[config.mk]
export PLATFORM = asap7
export DESIGN_NAME = reorder_buffer
export DESIGN_NICKNAME = d
export VERILOG_FILES = /design/src/rtl/tomasulo_pkg.sv /design/src/rtl/rob_oldest_match.sv /design/src/rtl/reorder_buffer.sv
export SDC_FILE = /design/constraint.sdc
export NUM_CORES = 1
export LEC_CHECK = 0
export BUFFER_PORTS_ARGS = -buffer_cell BUFx2_ASAP7_75t_R
export CORE_MARGIN = 2
export CORE_UTILIZATION = 67
export CORNER = WC
export DETAILED_ROUTE_END_ITERATION = 6
export GPL_TIMING_DRIVEN = 0
export PLACE_DENSITY_LB_ADDON = 0.2
export SYNTH_ARGS = -nofsm -noshare
export SYNTH_HDL_FRONTEND = slang
export SYNTH_SLANG_ARGS = --single-unit
[constraint.sdc]
# times in ps, capacitances in fF
create_clock -name clock -period 1690 [get_ports clock]
set_input_delay 338 -clock clock [delete_from_list [all_inputs] [get_ports clock]]
set_output_delay 338 -clock clock [all_outputs]
set_load 2 [all_outputs]
[src/rtl/tomasulo_pkg.sv]
// Shared Tomasulo definitions: CDB field layout, one-hot register codes,
// unit encodings and the reorder-buffer entry record.
package tomasulo_pkg;

  localparam int DEST_HI    = 15;
  localparam int DEST_LO    = 13;
  localparam int POS_HI     = 12;
  localparam int POS_LO     = 11;
  localparam int UNIT_BIT   = 10;
  localparam int DATA_HI    = 9;
  localparam int CDB_DATA_W = DATA_HI + 1;

  localparam logic [2:0] REG_R0   = 3'b100;
  localparam logic [2:0] REG_R1   = 3'b010;
  localparam logic [2:0] REG_R2   = 3'b001;
  localparam logic [2:0] REG_NONE = 3'b000;

  localparam logic UNIT_ULA  = 1'b1;
  localparam logic UNIT_LDSD = 1'b0;

  typedef struct packed {
    logic                  busy;
    logic                  done;
    logic [2:0]            rs_tag;
    logic [2:0]            dest;
    logic [CDB_DATA_W-1:0] data;
  } rob_entry_t;

endpackage

[src/rtl/rob_oldest_match.sv]
// Rotate-priority encoder: finds the matching entry closest to head,
// walking forward from head in program order.
module rob_oldest_match #(
  parameter int DEPTH = 8,
  parameter int IDX_W = 3
) (
  input  logic [DEPTH-1:0] match,
  input  logic [IDX_W-1:0] head,
  output logic             found,
  output logic [IDX_W-1:0] idx
);

  logic [IDX_W-1:0] pos;

  // Scan youngest-to-oldest so the last hit written is the oldest one.
  always_comb begin
    found = 1'b0;
    idx   = '0;
    pos   = '0;
    for (int k = DEPTH - 1; k >= 0; k--) begin
      pos = head + IDX_W'(k);
      if (match[pos]) begin
        found = 1'b1;
        idx   = pos;
      end
    end
  end

endmodule

[src/rtl/reorder_buffer.sv]
// In-order commit stage behind the CDB: allocates in program order, captures
// CDB results, retires one entry per cycle. ROB_FLUSH_EN adds a 'flush' input.
module reorder_buffer
  import tomasulo_pkg::*;
#(
  parameter int DEPTH  = 8,
  parameter int IDX_W  = 3,
  parameter int DATA_W = 10
) (
  input  logic              clock,
  input  logic              reset,
  input  logic              issue_valid,
  input  logic [2:0]        issue_rs_tag,
  input  logic [2:0]        issue_dest,
  output logic              issue_ready,
  output logic [IDX_W-1:0]  issue_idx,
  input  logic [15:0]       cdb,
`ifdef ROB_FLUSH_EN
  input  logic              flush,
`endif
  output logic              commit_valid,
  output logic [2:0]        commit_dest,
  output logic [DATA_W-1:0] commit_data,
  output logic [IDX_W-1:0]  commit_idx,
  output logic [IDX_W:0]    count,
  output logic              full,
  output logic              empty
);

  rob_entry_t rob [DEPTH];

  logic [IDX_W-1:0]      head;
  logic [IDX_W-1:0]      tail;
  logic                  cdb_valid;
  logic [2:0]            cdb_tag;
  logic [CDB_DATA_W-1:0] cdb_data;
  logic [DEPTH-1:0]      match;
  logic                  older_found;
  logic [IDX_W-1:0]      older_idx;
  logic                  do_alloc;
  logic                  new_pending;
  logic                  new_capture;
  logic                  do_commit;
  logic                  flush_req;
  logic [IDX_W:0]        count_next;

`ifdef ROB_FLUSH_EN
  assign flush_req = flush;
`else
  assign flush_req = 1'b0;
`endif

  assign cdb_valid = |cdb[DEST_HI:DEST_LO];
  assign cdb_tag   = {cdb[UNIT_BIT], cdb[POS_HI:POS_LO]};
  assign cdb_data  = cdb[DATA_HI:0];

  always_comb begin
    match = '0;
    for (int i = 0; i < DEPTH; i++) begin
      match[i] = cdb_valid && rob[i].busy && !rob[i].done && (rob[i].rs_tag == cdb_tag);
    end
  end

  rob_oldest_match #(
    .DEPTH (DEPTH),
    .IDX_W (IDX_W)
  ) u_oldest (
    .match (match),
    .head  (head),
    .found (older_found),
    .idx   (older_idx)
  );

  assign issue_ready = !full;
  assign issue_idx   = tail;
  assign do_alloc    = issue_valid && !full;
  assign do_commit   = rob[head].busy && rob[head].done;
  assign new_pending = (issue_dest != REG_NONE);
  // A freshly issued entry may take the broadcast only if nothing older wants it.
  assign new_capture = do_alloc && new_pending && cdb_valid &&
                       (issue_rs_tag == cdb_tag) && !older_found;
  assign count_next  = count + {{IDX_W{1'b0}}, do_alloc} - {{IDX_W{1'b0}}, do_commit};

  always_ff @(posedge clock or negedge reset) begin
    if (!reset) begin
      for (int i = 0; i < DEPTH; i++) rob[i] <= '0;
      head         <= '0;
      tail         <= '0;
      count        <= '0;
      full         <= 1'b0;
      empty        <= 1'b1;
      commit_valid <= 1'b0;
      commit_dest  <= '0;
      commit_data  <= '0;
      commit_idx   <= '0;
    end else if (flush_req) begin
      for (int i = 0; i < DEPTH; i++) begin
        rob[i].busy <= 1'b0;
        rob[i].done <= 1'b0;
      end
      head         <= '0;
      tail         <= '0;
      count        <= '0;
      full         <= 1'b0;
      empty        <= 1'b1;
      commit_valid <= 1'b0;
    end else begin
      commit_valid <= do_commit;
      if (do_commit) begin
        commit_dest     <= rob[head].dest;
        commit_data     <= DATA_W'(rob[head].data);
        commit_idx      <= head;
        rob[head].busy  <= 1'b0;
        rob[head].done  <= 1'b0;
        head            <= head + 1'b1;
      end
      if (older_found) begin
        rob[older_idx].done <= 1'b1;
        rob[older_idx].data <= cdb_data;
      end
      if (do_alloc) begin
        rob[tail] <= '{busy:   1'b1,
                       done:   !new_pending || new_capture,
                       rs_tag: issue_rs_tag,
                       dest:   issue_dest,
                       data:   new_capture ? cdb_data : '0};
        tail <= tail + 1'b1;
      end
      count <= count_next;
      full  <= (count_next == (IDX_W+1)'(DEPTH));
      empty <= (count_next == '0);
    end
  end

endmodule
==> reports/metrics.yaml, run 1 <==
path_clk_slew_ps: 27
post-route-util: 0.788
sequentialPowerShare: 0.259
cts_root_buf: "BUFx4"
critPathMaxFanout: 10
diodes: 0
area_delta_synth_final_pct: 14.3
die-height_um: 18.9
ff2ff_path_depth: 14
ys_ff_latch: 173
wl_per_cell_um: 2.41
slew_headroom: 0.340
ios: 52
critPathArrivalTime_ps: 1092
maxCapViolCount: 0
p_sw_mw: 0.292
setup_viol: 0
synth_xor_area_frac: 0.0352
p_leak_nw: 1600
core-area_sq_um: 216
ys_types: 39
finalClockSkew_ps: 10.3
synth-compound-area-share: 0.242
place_inst: 1403
cts_sinks: 173
cts_buffers: 17
drt_wl_total_mm: 3.46
reg2reg_from: "head[1]$_DFFE_PN0P_"
outcome: "completed"
crit_start: "cdb[11]"
post-place-ws_ps: 583
p_comb_frac: 0.627
initial_utilization: 0.689
slew_viol_final: 0
total_power_mw: 0.718
synth_comb_area_leader: "compound AO/OA/AOI/OAI gates"
dieWidth_um: 18.9
yosysSeqAreaShare: 0.441
dieArea_sq_um: 357
grt_pass1_wl_mm: 5.38
min_from: "commit_idx[2]$_DFFE_PN0P_"
worstSetupPathType: "in -> reg"
postCtsResizedCells: 0
yosysTopAreaCell: "DFFASRHQNx1"
fillers: 1009
first_pass_iters: 4
worst_setup_path_end_kind: "flop"
cp-start-kind: "input port"
ys.flop_type: "DFFASRHQNx1"
drtIter0Drc: 431
std_cell_rows: 54
cts_setup_buffers: 0
post-route-min-period_ps: 1004
num_vias: 11300
grt_start_max_net_pins: 72
hpwl_mm: 2.56
grt_pass1_vias: 10100
yosysMostFrequentCell: "DFFASRHQNx1"
nets: 1340
grt_overflow_total: 0
p_int_mw: 0.425
cts_tree: "done"
route.detailed.drc: 0
tightest_slew_ps: 211
clkPwrFrac: 0.114
fin_crit_sh: 0.594
max_freq_mhz: 996
hold_ws_ps: 81.4
cp.required_ps: 1778
syn_area_sq_um: 149
htree_levels: 4
clockBufferDepth: 2
p_sw_frac: 0.407
ant_nets: 0
netlist_instances: 1078
finalInstanceArea_sq_um: 170
ys_top_cells_by_area: "DFFASRHQNx1 (44%), AO32x1 (6.0%), AO21x1 (5.5%)"
yosys.area_share.simple: 0.164
hold_class: "reg -> reg"
hold_viol: 0
synth_fa_ha_area_frac: 0.00137
synth_top_cell_area_share: 0.441
rsz0062_at_grt: "no"
synth_warnings: 1
ir_drop_v: 0.00186
drive_gt1_frac: 0.341
fin_cells: 1435
numPortBuffers: 43
holdPathStages: 1
finalSetupTns_ps: 0
dpl_cell_area_sq_um: 164
p_per_area_nw_per_um2: 4230
insertion_delay_ps: 130
netlist_top_cells_count: "DFFASRHQNx1 (173), INVx1 (150), BUFx2 (106)"
gp_congestion: 0.626
grt_use_total: 0.116
cts_hold_buf: 0
synthArstFlopShare: 1.00
synth_area_per_cell_sq_um: 0.138
viasPerCell: 7.86
worst_slack_ps: 686
-- cell type report --
type	instances	area, sq um	share of cell area
tap	108	3.15	0.0185
sequential	173	65.6	0.386
buffer	137	10.6	0.0624
inverter	150	6.56	0.0386
timing repair buffer	45	4.11	0.0242
clock inverter	14	2.89	0.0170
clock buffer	18	3.57	0.0210
multi-input combinational	617	65.9	0.388
tie	173	7.57	0.0445
-- registers in the layout (all words and copies together), names as in the netlist --
register	flops
issue_idx	3
commit_valid	1
full	1
head	3
commit_idx	3
count	4
empty	1
commit_dest	3
rob	144
commit_data	10
-- per-layer routing --
layer / wire, um / track usage / up-vias
M4: 693 / 0.0494 / 85
M6: 1 / 0 / 0
M2: 1020 / 0.266 / 6026
M7: 0 / 0 / -
M3: 1690 / 0.232 / 1198
M1: - / - / 3971
M5: 61 / 0.0190 / 4
-- kinds of logic (layout without fill, tap and decap cells) --
logic type / after synthesis / after routing
adder cells (fa/ha/maj): 1 / 1
XOR/XNOR: 32 / 32
flip-flops: 173 / 173
other: 1 / 173
AO/OA/AOI/OAI: 316 / 316
buffers and inverters: 287 / 364
AND/OR/NAND/NOR: 268 / 268
-- power by group through the flow --
| stage | Clock, mW | Sequential, mW | Combinational [mW] |
|---|---|---|---|
| after floorplan | 0 | 0.183 | 0.376 |
| after global placement | 0 | 0.187 | 0.434 |
| after detailed placement | 0 | 0.188 | 0.441 |
| after CTS | 0.0814 | 0.186 | 0.443 |
| after global routing | 0.0850 | 0.188 | 0.466 |
| final | 0.0820 | 0.186 | 0.450 |
-- final timing paths --
path / end / slack (ps)
min: commit_idx[2]$_DFFE_PN0P_ / 81
min in group asynchronous: commit_data[6]$_DFFE_PN0P_ / 211
max reg2reg: empty$_DFF_PN1_ / 792
max in group asynchronous: empty$_DFF_PN1_ / 1243
min reg2reg: commit_idx[2]$_DFFE_PN0P_ / 81
max: rob[36]$_DFF_PN0_ / 686
-- critical path, stage by stage --
cell and delay (ps):
BUFx2 36, BUFx6f 40, AND2x2 33, OR5x1 83
OR3x1 58, NAND2x2 37, OA211x2 52, AO21x1 40
OA21x2 43, NOR3x1 25, AOI221x1 103, AO32x1 70
BUFx2 50, AO32x1 49, BUFx3 26
-- layout by cell type, fill, tap and decap left out, types with 3 or more instances in the layout --
master | Yosys | routed
NOR3x1 | 4 | 4
XNOR2x2 | 17 | 17
AO221x1 | 7 | 7
BUFx6f | 3 | 3
NOR2x1 | 27 | 27
OR4x1 | 8 | 8
BUFx2 | 106 | 148
NAND2x2 | 3 | 3
BUFx3 | 28 | 28
AOI21x1 | 3 | 3
OA21x2 | 46 | 46
AO21x1 | 93 | 93
BUFx10 | 0 | 17
TIEHIx1 | 1 | 173
NAND2x1 | 76 | 76
AOI211x1 | 4 | 4
DFFASRHQNx1 | 173 | 173
INVx6 | 0 | 3
XOR2x1 | 5 | 5
AND3x1 | 14 | 14
AOI22x1 | 9 | 9
XOR2x2 | 8 | 8
AND5x1 | 11 | 11
OR3x1 | 24 | 24
OA211x2 | 36 | 36
OAI21x1 | 8 | 8
AO32x1 | 76 | 76
INVx1 | 150 | 150
AND2x2 | 75 | 75
AND4x1 | 3 | 3
OA222x2 | 26 | 26
OR2x2 | 21 | 21
Power figures use the tool's default switching activity.
==> run 2: changes to the inputs <==
CORE_UTILIZATION = 62   (was 67)
clock period = 1001 ps   (was 1690 ps; I/O delays follow)
==> reports/metrics.yaml, run 2 (same netlist as run 1, synthesis figures left out) <==
clockBufferDepth: 2  # unchanged
first_pass_iters: 4  # unchanged
ff2ff_path_depth: 13  # -1
viasPerCell: 7.77  # -1.3%
grt_start_max_net_pins: 68  # -5.6%
std_cell_rows: 56  # +3.7%
grt_pass1_vias: 10000  # -0.82%
drt_wl_total_mm: 3.49  # +0.84%
use_m4: 0.0378  # -0.0116
cts_sinks: 173  # unchanged
gp_congestion: 0.611  # -2.5%
cts_tree: "done"
outcome: "completed"
ant_nets: 0  # unchanged
die-height_um: 19.5  # +3.1%
ff_latch_area_sq_um: 65.6  # unchanged
busiest_layer: "M2"
finalClockSkew_ps: 10.5  # +0.176 ps
layout_common_cells: "DFFASRHQNx1 (173), TIEHIx1 (173), INVx1 (150)"
crit_family: "compound AO/OA/AOI/OAI gates"
path_common_cell: "BUFx2"
dr_wl_m3_mm: 1.70  # +0.65%
crit_cells: 13  # -2
drtIter0Drc: 365  # -15%
route.detailed.drc: 0  # unchanged
cp.required_ps: 1119  # -659 ps
area_delta_synth_final_pct: 14.0
hold_viol: 0  # unchanged
cts_root_buf: "BUFx4"
slowest_delay_ps: 120  # +17 ps
worst_setup_path_end_kind: "flop"
wl_per_cell_um: 2.43  # +0.56%
slew_headroom: 0.331  # -0.00955
largest-register: "rob"
numPortBuffers: 43  # unchanged
cts_setup_buffers: 0  # unchanged
cp-start-kind: "flop"
postCtsResizedCells: 0  # unchanged
hpwl_mm: 2.57  # +0.39%
multi_input_area_sq_um: 65.9  # unchanged
finalSetupTns_ps: 0  # unchanged
grt_overflow_total: 0  # unchanged
cts_buffers: 17  # unchanged
crit_buf_inv: 4  # unchanged
hold_ws_ps: 71.9  # -9.50 ps
post-route-util: 0.729  # -0.0592
core-area_sq_um: 233  # +7.9%
critPathMaxFanout: 10  # unchanged
path_clk_slew_ps: 30  # +3 ps
rsz0062_at_grt: "no"
initial_utilization: 0.639  # -0.0503
m2_length_mm: 1.11  # +8.8%
insertion_delay_ps: 130  # about the same
fin_crit_sh: 0.892
drive_gt1_frac: 0.341  # unchanged
ios: 52  # unchanged
diodes: 0  # unchanged
htree_levels: 4  # unchanged
wl_m4_um: 629  # -9.2%
critical-path-slowest-cell: "DFFASRHQNx1"
grt_use_m3: 0.221  # -0.0113
critPathArrivalTime_ps: 1011  # -81 ps
p_leak_nw: 1600  # -0.18%
grt_use_m2: 0.263  # -0.00224
num_vias: 11200  # -0.97%
largest_register_ffs: 144  # unchanged
path_cells: "BUFx2 -> NOR2x1 -> XNOR2x2 -> INVx1 -> OA211x2 -> AO21x1 -> OA21x2 -> NOR3x1 -> AOI221x1 -> OR4x1 -> BUFx2 -> AO32x1 -> BUFx2"
cts_hold_buf: 0  # unchanged
slew_viol_final: 0  # unchanged
setup_viol: 0  # unchanged
nets: 1340  # unchanged
grt_use_total: 0.110  # -0.00554
dieWidth_um: 19.5  # +3.1%
maxCapViolCount: 0  # unchanged
post-route-min-period_ps: 893
max_freq_mhz: 1120
hold_class: "in -> async"
ir_drop_v: 0.00345  # +85%
p_per_area_nw_per_um2: 7130  # +69%
tightest_slew_ps: 214  # +3.06 ps
worstSetupPathType: "reg -> reg"
reg_top3: "rob: 144 flops, commit_data: 10 flops, count: 4 flops"
grt_pass1_wl_mm: 5.43  # +0.87%
dieArea_sq_um: 380  # +6.3%
fillers: 1283  # +27%
==> run 2: final timing paths <==
kind / to / slack, ps / from
max: rob[98]$_DFF_PN0_ / 108 / head[1]$_DFFE_PN0P_
max reg2reg: rob[98]$_DFF_PN0_ / 108 / head[1]$_DFFE_PN0P_
max in group asynchronous: commit_data[1]$_DFFE_PN0P_ / 730 / reset
min reg2reg: commit_idx[2]$_DFFE_PN0P_ / 83 / commit_idx[2]$_DFFE_PN0P_
min in group clock: commit_idx[2]$_DFFE_PN0P_ / 83 / commit_idx[2]$_DFFE_PN0P_
min: rob[49]$_DFFE_PN0P_ / 72 / reset
==> run 2: power by group <==
group	internal, mW	switching [mW]
Sequential	0.267	0.0468
Clock	0.0642	0.0712
Combinational	0.383	0.375
Total	0.714	0.493
==> run 2: stage by stage <==
step | cells | setup slack (ps) | power [mW] | area [sq um]
3_3_place_gp | 1405 | 32.2 | 1.05 | 163
3_5_place_dp | 1407 | 27.0 | 1.06 | 164
5_1_grt | 1439 | 83.7 | 1.25 | 170
6_report | 1439 | 108 | 1.21 | 170
4_1_cts | 1439 | 117 | 1.20 | 170
2_1_floorplan | 1250 | 139 | 0.943 | 156
==> run 2: worst reg2reg max path, stage by stage (launching register included) <==
cell and delay [ps]:
DFFASRHQNx1 120, BUFx2 73, NOR2x1 68, XNOR2x2 72, INVx1 28, OA211x2 64
AO21x1 49, OA21x2 46, NOR3x1 29, AOI221x1 100, OR4x1 91, BUFx2 56
AO32x1 57, BUFx2 29
==> run 2: cell type report <==
class | count | area share
Multi-Input combinational cell | 617 | 0.389
Clock inverter | 15 | 0.0152
Buffer | 137 | 0.0626
Sequential cell | 173 | 0.387
Timing Repair Buffer | 45 | 0.0242
Inverter | 150 | 0.0387
Tie cell | 173 | 0.0446
Clock buffer | 17 | 0.0199
Tap cell | 112 | 0.0193
==> run 2: per-layer routing <==
| layer | up-vias | part of all wire |
|---|---|---|
| M7 | - | 0 |
| M6 | 0 | 0.00029 |
| M5 | 4 | 0.015 |
| M4 | 66 | 0.18 |
| M3 | 1108 | 0.49 |
| M2 | 6026 | 0.32 |
| M1 | 3970 | - |
==> run 3: changes to the inputs <==
CTS_BUF_LIST = BUFx16f_ASAP7_75t_R   (was default)
==> reports/metrics.yaml, run 3 (same netlist as run 1, synthesis figures left out) <==
drtIter0Drc: 364  # -0.27%
grt_overflow_total: 0  # unchanged
initial_utilization: 0.639  # unchanged
grt_use_total: 0.111  # +0.000544
route.detailed.drc: 0  # unchanged
max_freq_mhz: 1090  # -2.5%
cts_sinks: 173  # unchanged
htree_levels: 4  # unchanged
grt_start_max_net_pins: 68  # unchanged
drive_gt1_frac: 0.341  # unchanged
cts_setup_buffers: 0  # unchanged
cts_hold_buf: 0  # unchanged
finalSetupTns_ps: 0  # unchanged
nets: 1340  # unchanged
p_sw_mw: 0.502  # +1.8%
num_vias: 11300  # +0.98%
dieArea_sq_um: 380  # unchanged
reg2reg_to: "rob[92]$_DFF_PN0_"
critPathArrivalTime_ps: 961  # -50 ps
std_cell_rows: 56  # unchanged
drt_wl_total_mm: 3.54  # +1.5%
hold_class: "reg -> reg"
outcome: "completed"
clockBufferDepth: 2  # unchanged
largest-register: "rob"
whs_endpoint: "commit_idx[2]$_DFFE_PN0P_"
slew_viol_final: 0  # unchanged
ir_drop_v: 0.00463  # +34%
cts_root_buf: "BUFx16f"
holdPathStages: 1
diodes: 0  # unchanged
setup_viol: 0  # unchanged
viasPerCell: 7.84  # +0.98%
worst_setup_path_end_kind: "flop"
ios: 52  # unchanged
ant_nets: 0  # unchanged
largest_register_ffs: 144  # unchanged
slowest_delay_ps: 106  # -14 ps
insertion_delay_ps: 90  # -40 ps
finalClockSkew_ps: 14.3  # +3.85 ps
hold_viol: 0  # unchanged
first_pass_iters: 4  # unchanged
critical-path-slowest-cell: "AOI221x1"
place_inst: 1407  # unchanged
grt_pass1_wl_mm: 5.45  # +0.50%
path_clk_slew_ps: 19  # -11 ps
fin_crit_sh: 0.916  # +0.0233
clkPwrFrac: 0.143  # +0.031
cts_tree: "done"
slew_headroom: 0.322  # -0.00898
maxCapViolCount: 0  # unchanged
p_int_mw: 0.751  # +5.1%
fillers: 1250  # -2.6%
p_sw_frac: 0.400  # -0.00770
hold_ws_ps: 83.3  # +11.5 ps
wl_per_cell_um: 2.46  # +1.5%
hpwl_mm: 2.57  # unchanged
core-area_sq_um: 233  # unchanged
dpl_cell_area_sq_um: 164  # unchanged
numPortBuffers: 43  # unchanged
fin_cells: 1439  # unchanged
dieWidth_um: 19.5  # unchanged
ff2ff_path_depth: 13  # unchanged
cp-start-kind: "input port"
reg2reg_slack_ps: 106  # -2 ps
p_comb_frac: 0.607  # -0.021
reg2reg_from: "head[1]$_DFFE_PN0P_"
cp.required_ps: 1046  # -74 ps
worstSetupPathType: "in -> reg"
layout_common_cells: "DFFASRHQNx1 (173), TIEHIx1 (173), INVx1 (150)"
p_per_area_nw_per_um2: 7310  # +2.5%
area_delta_synth_final_pct: 15.4
gp_congestion: 0.611  # unchanged
post-route-min-period_ps: 916  # +23.3 ps
sequentialPowerShare: 0.251  # -0.009
cts_buffers: 17  # unchanged
p_leak_nw: 1650  # +3.2%
finalInstanceArea_sq_um: 172  # +1.2%
die-height_um: 19.5  # unchanged
path_cells: "BUFx2 -> BUFx6f -> AND2x2 -> OR5x1 -> OR3x1 -> NAND2x2 -> OA211x2 -> AO21x1 -> OA21x2 -> NOR3x1 -> AOI221x1 -> AO32x1 -> BUFx2 -> AO32x1 -> BUFx3"
rsz0062_at_grt: "no"
postCtsResizedCells: 0  # unchanged
critPathMaxFanout: 10  # unchanged
tightest_slew_ps: 217  # +2.87 ps
reg_top3: "rob: 144 flops, commit_data: 10 flops, count: 4 flops"
grt_pass1_vias: 9987  # -0.45%
min_from: "commit_idx[2]$_DFFE_PN0P_"
-- run 3: final cells by class --
type / count / area, sq um / area share
Buffer: 137 / 10.6 / 0.0618
Clock buffer: 17 / 5.45 / 0.0318
Clock inverter: 15 / 2.58 / 0.0150
Inverter: 150 / 6.56 / 0.0382
Multi-Input combinational cell: 617 / 65.9 / 0.384
Sequential cell: 173 / 65.6 / 0.382
Tap cell: 112 / 3.27 / 0.0190
Tie cell: 173 / 7.57 / 0.0441
Timing Repair Buffer: 45 / 4.11 / 0.0240
-- run 3: through the flow --
stage                     total power, mW  utilization  setup WS (ps)
after CTS                            1.24        0.738            102
after global placement               1.05        0.699           32.2
after global routing                 1.29        0.738           73.8
final                                1.25        0.738           84.6
after detailed placement             1.06        0.703           27.0
after floorplan                     0.943            -            139
-- run 3: worst max-delay path by stage --
| stage | startpoint | endpoint | slack [ps] | depth (start not counted) |
|---|---|---|---|---|
| 5_1_grt | cdb[11] | rob[114]$_DFF_PN0_ | 74 | 15 |
| 2_1_floorplan | cdb[10] | rob[126]$_DFF_PN0_ | 139 | 15 |
| 4_1_cts | cdb[11] | rob[38]$_DFF_PN0_ | 102 | 15 |
| 3_3_place_gp | cdb[11] | rob[42]$_DFF_PN0_ | 32 | 15 |
| 3_5_place_dp | cdb[11] | rob[38]$_DFF_PN0_ | 27 | 15 |
| 6_report | cdb[11] | rob[117]$_DFF_PN0_ | 85 | 15 |
-- run 3: power groups by stage --
stage	sequential, mW	combinational, mW	clock [mW]
after floorplan	0.309	0.634	0
after global placement	0.316	0.735	0
after detailed placement	0.316	0.744	0
after CTS	0.314	0.751	0.178
after global routing	0.318	0.790	0.184
final	0.315	0.761	0.179
-- run 3: metal layers --
| metal | track usage | wire [um] |
|---|---|---|
| M5 | 0.0167 | 59 |
| M4 | 0.0334 | 629 |
| M3 | 0.222 | 1720 |
| M6 | 0 | 14 |
| M2 | 0.268 | 1120 |
| M7 | 0 | 0 |
-- run 3: worst max-delay path: cells and delay by family --
kind / cells / cell delay, ps
AO/OA/AOI/OAI: 6 / 357
AND/OR/NAND/NOR: 5 / 243
buffers and inverters: 4 / 150
